--- src/rtl/flt_stim_pkg.sv ---
// Shared types and constants for the floating-point stimulus sequencer.
// Holds the FSM state enum, the built-in ROM table and width helpers.
package flt_stim_pkg;

  typedef enum logic [1:0] {
    IDLE,
    FETCH,
    HOLD,
    DONE
  } state_t;

  localparam int DEF_N = 10;

  localparam logic [7:0] DEF_ROM [DEF_N] = '{
    8'h48, 8'h65, 8'ha3, 8'h5c, 8'hf2,
    8'hdd, 8'h9b, 8'h62, 8'hd5, 8'h0f
  };

  // Index width, never narrower than one bit.
  function automatic int addr_width(input int n);
    return (n > 1) ? $clog2(n) : 1;
  endfunction

  // Width of a counter that must also hold n itself.
  function automatic int cnt_width(input int n);
    return $clog2(n) + 1;
  endfunction

endpackage

--- src/rtl/floating_point_stim_rom.sv ---
// Byte ROM with a one-cycle registered read; out-of-range reads give 0.
// Ports: clk, addr in; data out (registered).
module floating_point_stim_rom
  import flt_stim_pkg::*;
#(
  parameter int    BYTE_W    = 8,
  parameter int    DEPTH     = 10,
  parameter string INIT_FILE = "",
  localparam int   ADDR_W    = addr_width(DEPTH)
) (
  input  logic              clk,
  input  logic [ADDR_W-1:0] addr,
  output logic [BYTE_W-1:0] data
);

  logic [BYTE_W-1:0] mem [DEPTH];
  logic [BYTE_W-1:0] data_d;
  logic [BYTE_W-1:0] data_q;

  for (genvar i = 0; i < DEPTH; i++) begin : g_e
    if (i < DEF_N) begin : g_v
      assign mem[i] = BYTE_W'(DEF_ROM[i]);
    end else begin : g_z
      assign mem[i] = '0;
    end
  end

  always_comb begin
    data_d = '0;
    if ({1'b0, addr} < (ADDR_W + 1)'(DEPTH)) begin
      data_d = mem[addr];
    end
  end

  always_ff @(posedge clk) begin
    data_q <= data_d;
  end

  assign data = data_q;

endmodule

--- src/rtl/floating_point_stim_sequencer.sv ---
// Streams ROM bytes, packed MSB-first into words, over valid/ready.
// Ports: clk, rst, start, loop_mode, abort, m_ready in; m_* stream, word_idx, busy, done out.
module floating_point_stim_sequencer
  import flt_stim_pkg::*;
#(
  parameter int    BYTE_W     = 8,
  parameter int    DEPTH      = 10,
  parameter int    WORD_BYTES = 2,
  parameter string INIT_FILE  = "",
  localparam int   NUM_WORDS  = DEPTH / WORD_BYTES,
  localparam int   CNT_W      = cnt_width(NUM_WORDS),
  localparam int   DATA_W     = BYTE_W * WORD_BYTES
) (
  input  logic              clk,
  input  logic              rst,
  input  logic              start,
  input  logic              loop_mode,
  input  logic              abort,
  output logic              m_valid,
  input  logic              m_ready,
  output logic [DATA_W-1:0] m_data,
  output logic              m_last,
  output logic [CNT_W-1:0]  word_idx,
  output logic              busy,
  output logic              done
);

  localparam int ADDR_W = addr_width(DEPTH);
  localparam int BC_W   = addr_width(WORD_BYTES + 1);

  if (DEPTH % WORD_BYTES != 0) begin : g_bad_depth
    $error("DEPTH must be a multiple of WORD_BYTES");
  end

  state_t            state_q, state_d;
  logic [ADDR_W-1:0] rd_addr_q, rd_addr_d;
  logic [BC_W-1:0]   iss_q, iss_d;
  logic [BC_W-1:0]   cap_q, cap_d;
  logic              req_q, req_d;
  logic              rvld_q, rvld_d;
  logic [DATA_W-1:0] asm_q, asm_d;
  logic [CNT_W-1:0]  idx_q, idx_d;
  logic [BYTE_W-1:0] rom_data;
  logic              is_last;

  floating_point_stim_rom #(
    .BYTE_W   (BYTE_W),
    .DEPTH    (DEPTH),
    .INIT_FILE(INIT_FILE)
  ) u_rom (
    .clk (clk),
    .addr(rd_addr_q),
    .data(rom_data)
  );

  assign is_last = (idx_q == CNT_W'(NUM_WORDS - 1));

  always_comb begin
    state_d   = state_q;
    rd_addr_d = rd_addr_q;
    iss_d     = iss_q;
    cap_d     = cap_q;
    req_d     = req_q;
    rvld_d    = rvld_q;
    asm_d     = asm_q;
    idx_d     = idx_q;

    unique case (state_q)
      IDLE: begin
        if (start) begin
          state_d   = FETCH;
          rd_addr_d = '0;
          iss_d     = BC_W'(1);
          req_d     = 1'b1;
          cap_d     = '0;
          rvld_d    = 1'b0;
          idx_d     = '0;
        end
      end
      FETCH: begin
        // req marks a live address; rvld marks the ROM byte a cycle later.
        rvld_d = req_q;
        if (iss_q < BC_W'(WORD_BYTES)) begin
          rd_addr_d = rd_addr_q + ADDR_W'(1);
          iss_d     = iss_q + BC_W'(1);
          req_d     = 1'b1;
        end else begin
          req_d = 1'b0;
        end
        if (rvld_q) begin
          asm_d = (asm_q << BYTE_W) | DATA_W'(rom_data);
          cap_d = cap_q + BC_W'(1);
        end
        if (cap_q == BC_W'(WORD_BYTES)) begin
          state_d = HOLD;
        end
      end
      HOLD: begin
        if (m_ready) begin
          if (is_last && !loop_mode) begin
            state_d = DONE;
            idx_d   = '0;
          end else begin
            state_d = FETCH;
            iss_d   = BC_W'(1);
            req_d   = 1'b1;
            cap_d   = '0;
            rvld_d  = 1'b0;
            if (is_last) begin
              idx_d     = '0;
              rd_addr_d = '0;
            end else begin
              // rd_addr still holds the last byte of this word.
              idx_d     = idx_q + CNT_W'(1);
              rd_addr_d = rd_addr_q + ADDR_W'(1);
            end
          end
        end
      end
      DONE: begin
        state_d = IDLE;
      end
      default: begin
        state_d = IDLE;
      end
    endcase

    if (abort) begin
      state_d = IDLE;
      idx_d   = '0;
      req_d   = 1'b0;
      rvld_d  = 1'b0;
      iss_d   = '0;
      cap_d   = '0;
    end
  end

  always_ff @(posedge clk) begin
    if (rst) begin
      state_q   <= IDLE;
      rd_addr_q <= '0;
      iss_q     <= '0;
      cap_q     <= '0;
      req_q     <= 1'b0;
      rvld_q    <= 1'b0;
      asm_q     <= '0;
      idx_q     <= '0;
    end else begin
      state_q   <= state_d;
      rd_addr_q <= rd_addr_d;
      iss_q     <= iss_d;
      cap_q     <= cap_d;
      req_q     <= req_d;
      rvld_q    <= rvld_d;
      asm_q     <= asm_d;
      idx_q     <= idx_d;
    end
  end

  assign m_valid  = (state_q == HOLD);
  assign m_last   = (state_q == HOLD) && is_last;
  assign m_data   = asm_q;
  assign word_idx = idx_q;
  assign busy     = (state_q != IDLE);
  assign done     = (state_q == DONE);

endmodule

--- config.mk ---
export PLATFORM = ihp-sg13g2
export DESIGN_NAME = floating_point_stim_sequencer
export DESIGN_NICKNAME = d
export VERILOG_FILES = /design/src/rtl/flt_stim_pkg.sv /design/src/rtl/floating_point_stim_rom.sv /design/src/rtl/floating_point_stim_sequencer.sv
export SDC_FILE = /design/constraint.sdc
export NUM_CORES = 1
export LEC_CHECK = 0
export BUFFER_PORTS_ARGS = -buffer_cell sg13g2_buf_2
export CAP_MARGIN = 5
export CELL_PAD_IN_SITES_DETAIL_PLACEMENT = 1
export CELL_PAD_IN_SITES_GLOBAL_PLACEMENT = 2
export CORE_MARGIN = 20
export CORE_UTILIZATION = 37
export DETAILED_ROUTE_END_ITERATION = 8
export PLACE_DENSITY_LB_ADDON = 0.1
export SYNTH_ARGS = -nofsm -noshare
export SYNTH_HDL_FRONTEND = slang
export SYNTH_SLANG_ARGS = --single-unit
--- constraint.sdc ---
create_clock -name clk -period 1.5 [get_ports clk]
set_input_delay 0.3 -clock clk [delete_from_list [all_inputs] [get_ports clk]]
set_output_delay 0.3 -clock clk [all_outputs]
set_load 0.03 [all_outputs]
==> results_dict.tcl, run 1 <==
set metrics [dict create \
    yosysTopAreaCell "dfrbpq_1" \
    worst_hold_slack_ns 0.230 \
    hpwlAfterDp_mm 4.80 \
    ir_drop_mv 7.66 \
    cts_setup_buffers 0 \
    syn_area_per_cell_um2 16.1 \
    coreArea_mm2 0.00875 \
    status "complete, no violations" \
    grt_max_degree 9 \
    crit_family "simple AND/OR/NAND/NOR gates" \
    synth_seq_cells 40 \
    cts_tree "built" \
    power_density_mw_per_mm2 475 \
    power_leakage_nw 276 \
    maxSlewHeadroom 0.875 \
    cp_slowest_cell "dfrbpq_1" \
    postCtsHoldBufs 0 \
    setup_viol 0 \
    place_area_mm2 0.00403 \
    start_kind "flip-flop" \
    area_growth_syn_to_layout_pct 19.3 \
    worst_setup_path_end_kind "primary output" \
    clk_root_buffer_cell "buf_4" \
    fin_cells 294 \
    clock_path_buffers 2 \
    tns_ns 0 \
    pin_count 30 \
    final_core_util 0.475 \
    cts_resized 0 \
    chipHeight_um 137 \
    htree_levels 3 \
    start_util 0.398 \
    tightest_slew_ns 0.314 \
    stdcell_area_mm2 0.00416 \
    gp_congestion 0.510 \
    slowest_delay_ns 0.24 \
    synth_area_mm2 0.00349 \
    clk_pin_slew_ns 0.05 \
    track_usage 0.0484 \
    crit_buf_inv 1 \
    num_vias 1575 \
    hold_violations 0 \
    worstHoldPathType "in2reg" \
    nWellTaps 0 \
    syn_inst 216 \
    rsz0062_at_grt "no" \
    dieArea_mm2 0.0188 \
    fin_crit_ns 1.33 \
    synth.most_common_cell "nand2_1" \
    cp_max_fo 7 \
    ys_seq_area_frac 0.562 \
    timing.max_cap.violations 0 \
    cp.required_ns 1.20 \
    drtIter0Drc 83 \
    synthTopCellsByArea "dfrbpq_1 56%, a21oi_1 8.8%, nand2_1 8.7%" \
    post_drt_wl_per_cell_um 21.2 \
    yosys_most_used_dff "dfrbpq_1" \
    portBuffers 29 \
    drc 0 \
    grt_pass1_vias 1669 \
    dp_cells 285 \
    nets 302 \
    clock_latency_ns 0.23 \
    drv_slew 0 \
    critPathArrivalTime_ns 1.03 \
    antenna_found_initial 0 \
    synthTopCellsByCount "42 x nand2_1, 40 x dfrbpq_1, 34 x a21oi_1, 17 x nor2_1, 14 x o21ai_1" \
    yosysTopAreaCellShare 0.562 \
    viasPerCell 5.36 \
    yosys_warnings 1 \
    drv_fanout 0 \
    path_class "reg2out" \
    fp.dieW_um 137 \
    grt-ovfl-total 0 \
    fin_crit_sh 0.886 \
    cts_buffers 9 \
    fmax_mhz 753 \
    wirelength_mm 6.23 \
    crit_chain "nand2b_2 -> nor2_1 -> nor2b_1 -> buf_2" \
    netlist-cell-type-count 29 \
    clkSinkCount 40 \
    fp-row-count 24 \
    antenna_left 0 \
    antenna_cells 0 \
    fin_skew_ns 0.00836 \
    dr.pass1.iters 4 \
    drive_above_1_share 0.143 \
    grt_pass1_wl_mm 10.1 \
]
==> through the flow <==
step                      worst slack [ns]  power, mW
after floorplan                      0.380       1.51
after global placement               0.265       1.53
after detailed placement             0.240       1.53
after CTS                            0.162       2.00
after global routing                0.0675       2.04
final                                0.171       1.98
==> power breakdown <==
group	switching (mW)	total (mW)	internal, mW
Combinational	0.0457	0.0667	0.0210
Clock	0.241	0.461	0.220
Sequential	0.00470	1.45	1.44
Total	0.292	1.98	1.68
==> cells in the final DEF (no fill, tap or decap), types with 2 or more instances in the layout <==
cell type / count
nand2_1: 42
dfrbpq_1: 40
tiehi: 40
a21oi_1: 34
buf_2: 29
nor2_1: 17
o21ai_1: 14
nand2b_1: 11
buf_1: 11
buf_4: 9
nor2b_1: 7
and2_1: 6
nand3_1: 6
inv_1: 5
nand4_1: 3
nor3_1: 3
a22oi_1: 3
nand3b_1: 2
a21o_1: 2
==> path summary, 6_finish.rpt <==
kind              depth (start not counted)                     start  slack (ns)                endpoint
setup / recovery                          4   state_q[0]$_SDFFE_PP0P_        0.17                  m_last
hold / removal                            2                       rst        0.23  m_data[4]$_SDFFE_PP0P_
setup reg to reg                          6   state_q[0]$_SDFFE_PP0P_        0.24     rvld_q$_SDFFE_PP0P_
hold reg to reg                           2  u_rom.data[6]$_SDFF_PP0_        0.28  m_data[6]$_SDFFE_PP0P_
==> state kept, by name, indices dropped and copies added (netlist names) <==
name and flops:
rvld_q 1, req_q 1, state_q 2, iss_q 2, u_rom.data 8, rd_addr_q 4
cap_q 2, m_data 16, word_idx 4
==> final cells by class <==
class	count	area, µm²
Fill cell	617	4590
Sequential cell	40	1960
Multi-Input combinational cell	159	1400
Timing Repair Buffer	40	343
Tie cell	40	290
Clock buffer	9	131
Inverter	6	38.1
==> cell families after synthesis <==
logic type	Yosys count	synth area share
AND/OR/NAND/NOR	102	0.242
AO/OA/AOI/OAI	54	0.146
flip-flops	40	0.562
buffers and inverters	16	0.0349
XOR/XNOR	2	0.00832
multiplexers	1	0.00520
other	1	0.00208
==> layer usage <==
| layer | GRT usage | wire length, µm | vias to the layer above |
|---|---|---|---|
| Metal2 | 0.129 | 3530 | 695 |
| Metal5 | 0 | 0 | - |
| Metal3 | 0.0715 | 2670 | 10 |
| Metal1 | - | - | 870 |
| Metal4 | 0 | 32 | 0 |
Note: power is estimated with default switching activity, not from simulation.
==> inputs of run 2 (changes only) <==
Settings changed: SYNTH_HIERARCHICAL set to 1.
==> run 2 against run 1 <==
Against the previous run:
- wire length increased by 1.5%
- critical path type unchanged
- largest cell class unchanged
- cell count increased by 2.0%
- first-iteration DRC count grew 3.6%
==> results_dict.tcl, run 2 <==
set metrics [dict create \
    wirelength_mm 6.32 \
    layout_commonest_cell "nand2_1" \
    min_path_cells 2 \
    drtIter0Drc 86 \
    fin_skew_ns 0.00532 \
    crit_chain "nand2_2 -> inv_4 -> and4_1 -> buf_2" \
    worst_hold_slack_ns 0.281 \
    cts_setup_buffers 0 \
    layout_common_cells "42 x nand2_1, 40 x dfrbpq_1, 40 x tiehi" \
    coreArea_mm2 0.00921 \
    timing.max_cap.violations 0 \
    cp.required_ns 1.20 \
    post_drt_wl_per_cell_um 21.1 \
    tightest_slew_ns 0.303 \
    start_kind "flip-flop" \
    synthTopCellsByCount "42 x nand2_1, 40 x dfrbpq_1, 34 x a21oi_1, 18 x o21ai_1" \
    cts_buffers 9 \
    wl_metal4_um 8 \
    synthTopCellsByArea "dfrbpq_1 55%, a21oi_1 8.7%, nand2_1 8.6%" \
    hold_violations 0 \
    nWellTaps 0 \
    drt-metal2-wl_mm 3.44 \
    area_growth_syn_to_layout_pct 19.8 \
    tns_ns 0 \
    critPathArrivalTime_ns 1.02 \
    syn_inst 218 \
    r2r_cells 5 \
    maxSlewHeadroom 0.879 \
    ys_seq_area_frac 0.555 \
    grt-ovfl-total 0 \
    postCtsHoldBufs 0 \
    cp_slowest_cell "dfrbpq_1" \
    clk_root_buffer_cell "buf_4" \
    clock_path_buffers 2 \
    finalPower_mw 1.97 \
    yosys_most_used_dff "dfrbpq_1" \
    cts_tree "built" \
    hpwlAfterDp_mm 4.98 \
    dr.pass1.iters 3 \
    htree_levels 3 \
    fin_cells 300 \
    power_density_mw_per_mm2 465 \
    pin_count 30 \
    slowest_delay_ns 0.26 \
    cts_resized 0 \
    gp_congestion 0.519 \
    crit_family "simple AND/OR/NAND/NOR gates" \
    fillers 675 \
    stdcell_area_mm2 0.00423 \
    fp.dieW_um 138 \
    yosysTopAreaCellShare 0.555 \
    synth_seq_cells 40 \
    clk_pin_slew_ns 0.04 \
    worstHoldPathType "reg2reg" \
    power_leakage_nw 293 \
    yosysTopAreaCell "dfrbpq_1" \
    fin_crit_ns 1.32 \
    antenna_found_initial 0 \
    clock_latency_ns 0.23 \
    synth_area_mm2 0.00353 \
    cp_max_fo 8 \
    fin_crit_sh 0.883 \
    ir_drop_mv 3.27 \
    num_vias 1581 \
    setup_viol 0 \
    clkSinkCount 40 \
    viasPerCell 5.27 \
    syn_area_per_cell_um2 16.2 \
    track_usage 0.0490 \
    yosys_warnings 4 \
    path_class "reg2out" \
    start_util 0.384 \
    drv_fanout 0 \
    antenna_left 0 \
    synth.most_common_cell "nand2_1" \
    worst_setup_path_end_kind "primary output" \
    portBuffers 29 \
    nets 308 \
    drc 0 \
    fmax_mhz 755 \
    dp_cells 291 \
    rsz0062_at_grt "no" \
    grt_max_degree 9 \
    fp-row-count 25 \
    status "complete, no violations" \
    cp.depth 4 \
    dr_wl_metal3_mm 2.87 \
    dieArea_mm2 0.0190 \
    place_area_mm2 0.00410 \
    grt_pass1_wl_mm 10.6 \
    largest_reg_flops 16 \
    netlist-cell-type-count 29 \
    crit_buf_inv 2 \
    drv_slew 0 \
    drive_above_1_share 0.143 \
    grt_pass1_vias 1755 \
    chipHeight_um 138 \
    antenna_cells 0 \
]
run 2: area by class of cell:
type                            count  area, µm²  area share
Clock buffer                        9        131      0.0309
Inverter                           11       70.8      0.0167
Multi-Input combinational cell    157       1420       0.335
Sequential cell                    40       1960       0.463
Tie cell                           40        290      0.0686
Timing Repair Buffer               43        365      0.0862
run 2: worst reg2reg max path: stages, from the launching register on:
cell	delay, ns
dfrbpq_1	0.26
nor2b_1	0.24
a22oi_1	0.13
a221oi_1	0.23
nand4_1	0.18
a21oi_1	0.09
run 2: worst paths after layout:
kind,start,to,slack [ns]
max reg2reg,state_q[0]$_SDFFE_PP0P_,rd_addr_q[2]$_SDFFE_PP0P_,0.24
min,u_rom/data[7]$_SDFF_PP0_,m_data[7]$_SDFFE_PP0P_,0.28
max,state_q[1]$_SDFFE_PP0P_,m_last,0.18
min reg2reg,u_rom/data[7]$_SDFF_PP0_,m_data[7]$_SDFFE_PP0P_,0.28
run 2: through the flow:
step,util,setup WS (ns)
after floorplan,-,0.324
after CTS,0.460,0.145
after global placement,0.446,0.286
after global routing,0.460,0.0650
after detailed placement,0.446,0.238
final,0.460,0.176
run 2: kinds of logic (layout without fill, tap and decap cells):
logic type | Yosys count | count (layout) | share of synthesized area
AND/OR/NAND/NOR | 90 | 90 | 0.213
buffers and inverters | 19 | 63 | 0.0401
AO/OA/AOI/OAI | 63 | 63 | 0.170
XOR/XNOR | 3 | 3 | 0.0123
flip-flops | 40 | 40 | 0.555
other | 2 | 40 | 0.00411
multiplexers | 1 | 1 | 0.00514
run 2: report_power, final:
group,internal [mW],total (mW),switching (mW)
clock network,0.220,0.450,0.230
registers,1.44,1.45,0.00458
logic,0.0221,0.0692,0.0471
run 2: routing by layer:
layer,GRT usage,part of all wire
Metal3,0.0765,0.45
Metal4,0,0.0013
Metal5,0,0
Metal2,0.125,0.54
==> inputs of run 3 (changes only) <==
Settings changed: CTS_BUF_LIST set to sg13g2_buf_16.
==> run 3 against run 2 <==
Against the previous run:
- clock power increased to 2.7 times the previous value
- critical path depth increased by 2
- clock-buffer cell count unchanged
- cell count unchanged
- non-clock buffer count unchanged
- register-to-register slack about the same
- critical endpoint is now rd_addr_q[2]$_SDFFE_PP0P_
- utilization increased by 3.0 points
- power increased by 39%
- wire length increased by 2.5%
- via count increased by 0.19%
==> results_dict.tcl, run 3 (synthesis gave the netlist of run 2 again) <==
set metrics [dict create \
    cts_setup_buffers 0 \
    worstHoldPathType "reg2reg" \
    maxSlewHeadroom 0.877 \
    drive_above_1_share 0.143 \
    track_usage 0.0500 \
    tightest_slew_ns 0.307 \
    postCtsHoldBufs 0 \
    stdcell_area_mm2 0.00451 \
    fmax_mhz 794 \
    clk_pin_slew_ns 0.02 \
    nets 308 \
    antenna_found_initial 0 \
    crit_family "compound AO/OA/AOI/OAI gates" \
    fillers 654 \
    start_util 0.384 \
    path_class "reg2reg" \
    antenna_left 0 \
    drv_slew 0 \
    grt_max_degree 9 \
    routed.top_layer "Metal4" \
    grt_pass1_vias 1765 \
    clkSinkCount 40 \
    drc 0 \
    hp-start "u_rom/data[0]$_SDFF_PP0_" \
    cts_tree "built" \
    portBuffers 29 \
    dr.pass1.iters 4 \
    num_vias 1584 \
    crit_chain "nand2_2 -> inv_4 -> o21ai_1 -> a221oi_1 -> nand4_1 -> a21oi_1" \
    clock_latency_ns 0.16 \
    setup_viol 0 \
    rsz0062_at_grt "no" \
    grt_pass1_wl_mm 10.7 \
    start_kind "flip-flop" \
    clock_path_buffers 2 \
    dr_wl_metal3_mm 2.87 \
    viasPerCell 5.28 \
    crit_buf_inv 1 \
    area_growth_syn_to_layout_pct 27.7 \
    cts_resized 0 \
    wl_metal4_um 18 \
    nWellTaps 0 \
    critPathArrivalTime_ns 1.29 \
    antenna_cells 0 \
    r2r-start "state_q[1]$_SDFFE_PP0P_" \
    tns_ns 0 \
    layout_commonest_cell "nand2_1" \
    gp_congestion 0.519 \
    final_core_util 0.490 \
    cp_max_fo 8 \
    drt-metal2-wl_mm 3.59 \
    cp.required_ns 1.53 \
    multi_input_area_mm2 0.00142 \
    hold_violations 0 \
    cp_slowest_cell "a221oi_1" \
    grt-ovfl-total 0 \
    post_drt_wl_per_cell_um 21.6 \
    pin_count 30 \
    coreArea_mm2 0.00921 \
    status "complete, no violations" \
    clk_root_buffer_cell "buf_16" \
    fp.dieW_um 138 \
    htree_levels 3 \
    place_area_mm2 0.00410 \
    wirelength_mm 6.48 \
    power_density_mw_per_mm2 605 \
    fin_crit_sh 0.840 \
    fp-row-count 25 \
    worst_setup_path_end_kind "flip-flop" \
    cts_buffers 9 \
    layout_common_cells "42 x nand2_1, 40 x dfrbpq_1, 40 x tiehi" \
    slowest_delay_ns 0.32 \
    hpwlAfterDp_mm 4.98 \
    drv_fanout 0 \
    ir_drop_mv 8.30 \
    seq_area_mm2 0.00196 \
    crit_path_start "state_q[1]$_SDFFE_PP0P_" \
    timing.max_cap.violations 0 \
    power_leakage_nw 285 \
    drtIter0Drc 117 \
    largest_reg_flops 16 \
    dieArea_mm2 0.0190 \
    fin_skew_ns 0.00457 \
    chipHeight_um 138 \
    fin_crit_ns 1.26 \
]
[run 3: cell types whose count changed in the layout (fill, tap and decap cells not counted)]
cell	before	now
buf_16	0	9
buf_4	9	0
[run 3: cell type report]
type / count / share of cell area
clock buffer: 9 / 0.0905
inverter: 11 / 0.0157
multi-input combinational: 157 / 0.314
sequential: 40 / 0.434
tie: 40 / 0.0644
timing repair buffer: 43 / 0.0809
[run 3: per-stage QoR]
stage | worst slack (ns) | hold WS, ns | std cells | power (mW)
4_1_cts | 0.223 | 0.271 | 300 | 2.76
5_1_grt | 0.113 | 0.278 | 300 | 2.81
6_report | 0.240 | 0.275 | 300 | 2.73
3_5_place_dp | 0.238 | 0.272 | 291 | 1.53
2_1_floorplan | 0.324 | 0.263 | 256 | 1.51
3_3_place_gp | 0.286 | 0.270 | 291 | 1.53
[run 3: metal layers]
layer,track usage,vias up
Metal5,0,-
Metal4,0,0
Metal1,-,891
Metal2,0.130,685
Metal3,0.0761,8
[run 3: tightest hold or removal path, stage by stage (launching register included)]
cell	delay (ns)
dfrbpq_1	0.16
nand2_1	0.03
a21oi_1	0.05
[run 3: path summary, 6_finish.rpt]
kind | end | slack [ns] | depth (start not counted)
min reg2reg | m_data[0]$_SDFFE_PP0P_ | 0.27 | 2
min | m_data[0]$_SDFFE_PP0P_ | 0.27 | 2
max | rd_addr_q[2]$_SDFFE_PP0P_ | 0.24 | 6
max reg2reg | rd_addr_q[2]$_SDFFE_PP0P_ | 0.24 | 6
[run 3: power breakdown]
| group | switching [mW] | internal [mW] |
|---|---|---|
| Combinational | 0.0471 | 0.0221 |
| Sequential | 0.00461 | 1.45 |
| Clock | 0.336 | 0.870 |
| Total | 0.387 | 2.34 |
